`config.mk`:
```
export PLATFORM = ihp-sg13g2
export DESIGN_NAME = ddr3_rw_arbiter
export DESIGN_NICKNAME = d
export VERILOG_FILES = /design/src/rtl/ddr3_rw_arbiter.sv
export SDC_FILE = /design/constraint.sdc
export NUM_CORES = 1
export LEC_CHECK = 0
export ABC_CLOCK_PERIOD_IN_PS = 4600
export BUFFER_PORTS_ARGS = -buffer_cell sg13g2_buf_2
export CAP_MARGIN = 20
export CORE_AREA = 18 18 202 205
export DETAILED_ROUTE_END_ITERATION = 10
export DIE_AREA = 0 0 220 223
export PLACE_DENSITY = 0.76
export SKIP_LAST_GASP = 1
export SLEW_MARGIN = 20
export SYNTH_ARGS = -nofsm -noshare
export SYNTH_HDL_FRONTEND = slang
export SYNTH_SLANG_ARGS = --single-unit
```
`constraint.sdc`:
```
create_clock -name ui_clk -period 4.6 [get_ports ui_clk]
set_clock_uncertainty 0.15 [all_clocks]
set_input_delay 0.92 -clock ui_clk [delete_from_list [all_inputs] [get_ports ui_clk]]
set_output_delay 0.92 -clock ui_clk [all_outputs]
set_load 0.05 [all_outputs]
```
`src/rtl/ddr3_rw_arbiter.sv`:
```
// ddr3_rw_arbiter: round-robin write/read burst sequencer for the MIG DDR3 app_* interface.
// Optional per-direction beat counters are enabled with DDR3_ARB_STATS_EN.
module ddr3_rw_arbiter #(
   parameter int ADDR_WIDTH = 28,
   parameter int DATA_WIDTH = 128,
   parameter int ADDR_STEP  = 8,
   parameter int LEN_WIDTH  = 8
) (
   input  logic                    ui_clk,
   input  logic                    ui_clk_sync_rst,
   input  logic                    init_calib_complete,
   input  logic                    wr_req,
   input  logic [ADDR_WIDTH-1:0]   wr_addr,
   input  logic [LEN_WIDTH-1:0]    wr_len,
   input  logic [DATA_WIDTH-1:0]   wr_data,
   output logic                    wr_data_rd,
   output logic                    wr_done,
   input  logic                    rd_req,
   input  logic [ADDR_WIDTH-1:0]   rd_addr,
   input  logic [LEN_WIDTH-1:0]    rd_len,
   output logic [DATA_WIDTH-1:0]   rd_data,
   output logic                    rd_data_vld,
   output logic                    rd_done,
   output logic                    busy,
   output logic [ADDR_WIDTH-1:0]   app_addr,
   output logic [2:0]              app_cmd,
   output logic                    app_en,
   input  logic                    app_rdy,
   output logic [DATA_WIDTH-1:0]   app_wdf_data,
   output logic                    app_wdf_wren,
   output logic                    app_wdf_end,
   input  logic                    app_wdf_rdy,
   output logic [DATA_WIDTH/8-1:0] app_wdf_mask,
   input  logic [DATA_WIDTH-1:0]   app_rd_data,
   input  logic                    app_rd_data_valid
`ifdef DDR3_ARB_STATS_EN
   ,
   output logic [31:0]             wr_beat_cnt,
   output logic [31:0]             rd_beat_cnt
`endif
);
   localparam logic [1:0] IDLE = 2'd0, WR_BURST = 2'd1, RD_CMD = 2'd2, RD_WAIT = 2'd3;
   localparam logic [LEN_WIDTH-1:0] ONE = {{(LEN_WIDTH-1){1'b0}}, 1'b1};
   logic [1:0]            state;
   logic                  last_rd;
   logic [ADDR_WIDTH-1:0] base;
   logic [LEN_WIDTH-1:0]  len, issued, returned, ret_nxt, req_len;
   logic                  accept, grant_ok, pick_wr, pick_rd, last_cmd, ret_all, cmd_state;
   always_comb begin
      accept       = app_rdy & app_wdf_rdy;
      grant_ok     = init_calib_complete & ~wr_done & ~rd_done;
      // last_rd set means the read side was served last, so a write wins a tie
      pick_wr      = grant_ok & wr_req & (~rd_req | last_rd);
      pick_rd      = grant_ok & rd_req & ~pick_wr;
      req_len      = pick_wr ? wr_len : rd_len;
      cmd_state    = state == WR_BURST || state == RD_CMD;
      rd_data_vld  = app_rd_data_valid & (state == RD_CMD || state == RD_WAIT);
      ret_nxt      = returned + {{(LEN_WIDTH-1){1'b0}}, rd_data_vld};
      last_cmd     = issued == len - ONE;
      ret_all      = ret_nxt == len;
      app_wdf_wren = state == WR_BURST & accept;
      app_wdf_end  = app_wdf_wren;
      wr_data_rd   = app_wdf_wren;
      app_en       = state == WR_BURST ? accept : state == RD_CMD & app_rdy;
      app_cmd      = {2'b00, state == RD_CMD};
      app_addr     = cmd_state ? base + ADDR_WIDTH'(issued) * ADDR_WIDTH'(ADDR_STEP) : '0;
      app_wdf_data = wr_data;
      app_wdf_mask = '0;
      rd_data      = app_rd_data;
      busy         = state != IDLE;
   end
   always_ff @(posedge ui_clk) begin
      if (ui_clk_sync_rst) begin
         state    <= IDLE;
         last_rd  <= 1'b1;
         base     <= '0;
         len      <= '0;
         issued   <= '0;
         returned <= '0;
         wr_done  <= 1'b0;
         rd_done  <= 1'b0;
      end else begin
         wr_done  <= 1'b0;
         rd_done  <= 1'b0;
         returned <= ret_nxt;
         case (state)
            IDLE: if (pick_wr | pick_rd) begin
               base     <= pick_wr ? wr_addr : rd_addr;
               len      <= req_len;
               issued   <= '0;
               returned <= '0;
               last_rd  <= pick_rd;
               if (req_len == '0) begin
                  wr_done <= pick_wr;
                  rd_done <= pick_rd;
               end else
                  state <= pick_wr ? WR_BURST : RD_CMD;
            end
            WR_BURST: if (accept) begin
               issued <= issued + ONE;
               if (last_cmd) begin
                  state   <= IDLE;
                  wr_done <= 1'b1;
               end
            end
            RD_CMD: if (app_rdy) begin
               issued <= issued + ONE;
               if (last_cmd) begin
                  state   <= ret_all ? IDLE : RD_WAIT;
                  rd_done <= ret_all;
               end
            end
            default: if (ret_all) begin
               state   <= IDLE;
               rd_done <= 1'b1;
            end
         endcase
      end
   end
`ifdef DDR3_ARB_STATS_EN
   always_ff @(posedge ui_clk) begin
      if (ui_clk_sync_rst) begin
         wr_beat_cnt <= '0;
         rd_beat_cnt <= '0;
      end else begin
         wr_beat_cnt <= wr_beat_cnt + {31'b0, wr_data_rd};
         rd_beat_cnt <= rd_beat_cnt + {31'b0, rd_data_vld};
      end
   end
`endif
endmodule

```
* Yosys cells after proc, flatten, opt, wreduce, memory -nomap -nowiden
Index checks and enable logic that the tools add are counted.
Storage, ports and cells: flip-flop bits (word level) 57, latch bits 0, bits in writable memories 0, ROM bits 0, input bits 336, output and inout bits 311, memories 0
Cells by class: $add $sub $neg 4, multipliers 0, div/mod/pow operators 0, magnitude comparators 0, eq/ne operators 11, shift operators 0, muxes and demuxes 31, bitwise operators 16, reduce and logical (&&, ||, !) cells 10
Operators by type and width (number):
- $mux W28 | 2
- $mux W8 | 6
- $add A28 B11 Y28 | 1
- $pmux W8 S3 | 1
- $mux W2 | 9
- $eq A8 B8 Y1 | 2
- $and A1 B1 Y1 | 10
- $mux W1 | 10
- $add A8 B1 Y8 | 1
- $add A8 B1 Y8 const B | 1
- $logic_not A8 Y1 | 1
- $ne A2 B2 Y1 const B | 4
- $sub A8 B1 Y8 const B | 1
- $reduce_and A7 Y1 | 1
- $pmux W2 S3 | 1
- $eq A2 B2 Y1 const B | 2
- $ne A2 B1 Y1 const B | 2
- $not A1 Y1 | 4
- $reduce_and A4 Y1 | 1
- $reduce_bool A4 Y1 | 1
- $pmux W1 S3 | 1
- $reduce_bool A3 Y1 | 1
- $eq A2 B1 Y1 const B | 1
- $logic_not A2 Y1 | 1
- other kinds (5) | 7

* Logic depth before layout (Yosys ltp)
depth in word-level cells 10, mapped depth 10

* Least setup slack after synthesis
No wires, ideal clock.
path type input-to-output, start point input port app_wdf_rdy, end point output port app_wdf_wren, arrival time 1.667 ns, path slack 1.863 ns, stages on the path 3, buffers on the path 1, cells stage by stage nand3b_1 -> nor2_1 -> buf_1
On the way: word-level cells in the longest chain between the ends 2
Ends and longest elaborated chain:
- start: declaration | line 32 | input logic app_wdf_rdy,
- $and A1 B1 Y1 | line 50 | accept = app_rdy & app_wdf_rdy;
- $and A1 B1 Y1 | line 61 | app_wdf_wren = state == WR_BURST & accept;
- end: declaration | line 30 | output logic app_wdf_wren,
No other way between the ends.

* Final worst setup path
start point register issued[2], end point output port app_addr[17]
On the way: word-level cells in the longest chain between the ends 2
Ends and longest elaborated chain:
- start: declaration | line 47 | logic [LEN_WIDTH-1:0] len, issued, returned, ret_nxt, req_len;
- start signal: assignment | line 100 | issued <= issued + ONE;
- start signal: assignment | line 107 | issued <= issued + ONE;
- $add A28 B11 Y28 | line 66 | app_addr = cmd_state ? base + ADDR_WIDTH'(issued) * ADDR_WIDTH'(ADDR_STEP) : '0;
- $mux W28 | line 66
- end: declaration | line 25 | output logic [ADDR_WIDTH-1:0] app_addr,
No other way between the ends.

==> reports/metrics.yaml <==
hold_path:
  hold_end: "base[2]$_SDFFE_PP0P_"
  hp-class: "reg -> reg"
  hold_depth: 2
  hp-start: "base[2]$_SDFFE_PP0P_"
logic_synthesis:
  synthCells: 828
  yosys-mux-area-fraction_pct: 7.19
  yosys_warnings: 1
  synthFlopType: "dfrbpq_1"
  synth.avg_cell_area_um2: 11.9
  synth_compound_area_share_pct: 4.22
  yosysSeqAreaShare_pct: 28.4
  synth_xor_area_share_pct: 8.26
  netlist_area_mm2: 0.00984
  synth-simple-area-share_pct: 25.6
  ys_ff_latch: 57
  yosysTopAreaCell: "dfrbpq_1"
  yosysTopAreaCellShare_pct: 28.4
  synth_area_leaders: "dfrbpq_1, buf_1, nor2_1, mux2_1, nor3_1"
  synth_comb_area_leader: "buffers and inverters"
  synth.distinct_cells: 37
power:
  powerDensity_mw_per_mm2: 170
  p_leak_nw: 1540
  ir_drop_mv: 1.34
clocking:
  cts_setup_buffers: 0
  cts-htree-levels: 4
  ctsResizeCount: 0
  clock_sinks: 57
  cts_root_buf: "buf_8"
  clkLatencyLatePin_ns: 0.29
  clk_pin_slew_ns: 0.03
  numCtsBuffers: 17
  cts_hold_buf: 0
  cts_tree: "done"
  clk_path_buf_depth: 2
timing:
  fmax_mhz: 318
  fin_setup_tns_ns: 0
  maxSlewHeadroom_pct: 73.9
  hold_viol_final: 0
  worst_slew_pin_slew_ns: 0.654
  slew_violations: 0
  setup_viol: 0
  drv_fanout: 1
  rsz0062_at_grt: "false"
  period_needed_ns: 3.14
  period_share_pct: 68.4
worst_setup_path:
  cp.depth: 10
  max_stage_delay_ns: 0.23
  rr_startpoint: "state[0]$_SDFFE_PP0P_"
  end_kind: "primary output"
  cpMaxStageDelayCell: "buf_1"
  crit_top_cell: "o21ai_1"
  cp_data_required_time_ns: 3.53
  startpoint: "issued[2]$_SDFFE_PP0P_"
  cp_num_buf_inv: 3
  worstPathCellList: "buf_1, a22oi_1, o21ai_1, o21ai_1, o21ai_1, buf_1, nand4_1, xor2_1, nor2_1, buf_2"
  r2r_cells: 7
  critical_path_class: "reg -> out"
  rrSetupSlack_ns: 2.54
  start_kind: "register"
  worstPathArrival_ns: 2.07
  critical-path-top-delay-family: "compound AO/OA/AOI/OAI gates"
  r2r_end: "base[6]$_SDFFE_PP0P_"
  crit_path_max_fanout: 8
grt:
  antenna_found_initial: 0
  track_usage_pct: 6.91
  grt_max_degree: 17
  grt_pass1_vias: 4700
  grt_first_pass_wirelength_um: 36600
  grt_remaining_overflow: 0
finish:
  syn_to_final_growth_pct: 1.33
  antenna_cells: 0
  fin_util_pct: 29.4
  nNetsFinal: 1082
  drive_above_1_share_pct: 18.9
  multi_input_area_mm2: 0.00446
  seqCellArea_mm2: 0.00279
  nFillCells: 2323
routing:
  ant_nets: 0
  drc: 0
  viasPerCell: 5.87
  route.vias.total: 4411
  routedWlPerCell_um: 34.6
  drt_iter0_drc: 219
  dr.pass1.iters: 4
  drt-total-wl_um: 26000
die:
  rows: 49
  io_pins: 647
  taps: 0
  dieHeight_um: 223
  start_util_pct: 29.0
  dieArea_mm2: 0.0491
  core_mm2: 0.0340
  die_x_um: 220
placed_design:
  place_hpwl_um: 22100
  io_buffers: 116
  place_congestion: 0.620
outcome:
  status: "complete, but fails checks"
  violations: "max-fanout violations"
run:
  cap_violations: 0
==> worst max path at each step <==
stage	endpoint	slack (ns)
finish	app_addr[17]	1.46
detailed placement	app_addr[17]	1.75
floorplan	app_wdf_wren	1.86
global placement	app_addr[19]	1.80
CTS	app_addr[17]	1.41
global route	app_addr[17]	1.20
==> cells in the final DEF, fill, tap and decap left out, types with 13 or more instances in the layout <==
cell type / instances
nor2_1: 133
buf_2: 118
dfrbpq_1: 57
tiehi: 57
nor3_1: 49
mux2_1: 39
buf_1: 32
xnor2_1: 29
xor2_1: 27
inv_1: 23
nand2_1: 22
tielo: 18
o21ai_1: 16
a21oi_1: 16
buf_16: 16
nand4_1: 14
nand3_1: 13
==> cells by family after synthesis <==
kind of cell	Yosys count
buffers and inverters	340
DFF	57
and+or+nand+nor	292
muxes	39
AOI/OAI and AO/OA	42
xor gates and xnor gates	56
other	2
==> flip-flops by register name (all words and copies together) (netlist names) <==
signal	flops
base	28
issued	8
rd_done	1
wr_done	1
returned	8
state	2
last_rd	1
len	8
==> synth_stat cells (2+ instances only) <==
cell and count:
nand3b_1 2, nand4_1 14, a21o_1 5, and3_1 3, nand2_1 22, nor2_1 133, dfrbpq_1 57, buf_2 15
nor4_1 9, nor3_1 49, and2_1 10, buf_8 4, buf_1 303, or3_1 2, nand2b_1 10, a21oi_1 16
nand3_1 13, or4_1 4, or3_2 2, a22oi_1 3, mux2_1 39, nor2b_1 7, or2_1 2, xnor2_1 29
xor2_1 27, or2_2 2, inv_1 16, a221oi_1 2, and4_1 5, o21ai_1 16
==> worst min-delay path: stages, from the launching register on <==
cell and delay, ns:
dfrbpq_1 0.18, nor2_1 0.06, nor3_1 0.05
==> where the power goes <==
part	internal [mW]	switching, mW
sequential	0.710	0.0267
clock	0.524	0.199
combinational	0.0921	0.142
total	1.33	0.368
==> cell type report <==
type / instances / share of cell area [%]
clock inverter: 7 / 0.382
tie: 75 / 5.46
sequential: 57 / 28.0
multi-input combinational: 429 / 44.7
clock buffer: 17 / 7.51
timing repair buffer: 150 / 13.1
inverter: 16 / 0.873
==> per-layer routing <==
metal   track usage [%]  routed length (um)  vias to the layer above
Metal5            0.284                 294                        -
Metal4            0.958                 891                       10
Metal3             12.4               12800                      126
Metal2             14.3               11900                     2071
Metal1                -                   -                     2204
==> through the flow <==
step	worst slack (ns)	instance area, um^2	hold WS (ns)	cells	total power [mW]
global route	1.20	9970	0.197	751	1.76
global placement	1.80	9180	0.147	727	0.971
floorplan	1.86	10400	0.138	901	1.14
detailed placement	1.75	9180	0.172	727	0.976
finish	1.46	9970	0.176	751	1.70
CTS	1.41	9970	0.180	751	1.71
Note: power is estimated with default switching activity, not from simulation.
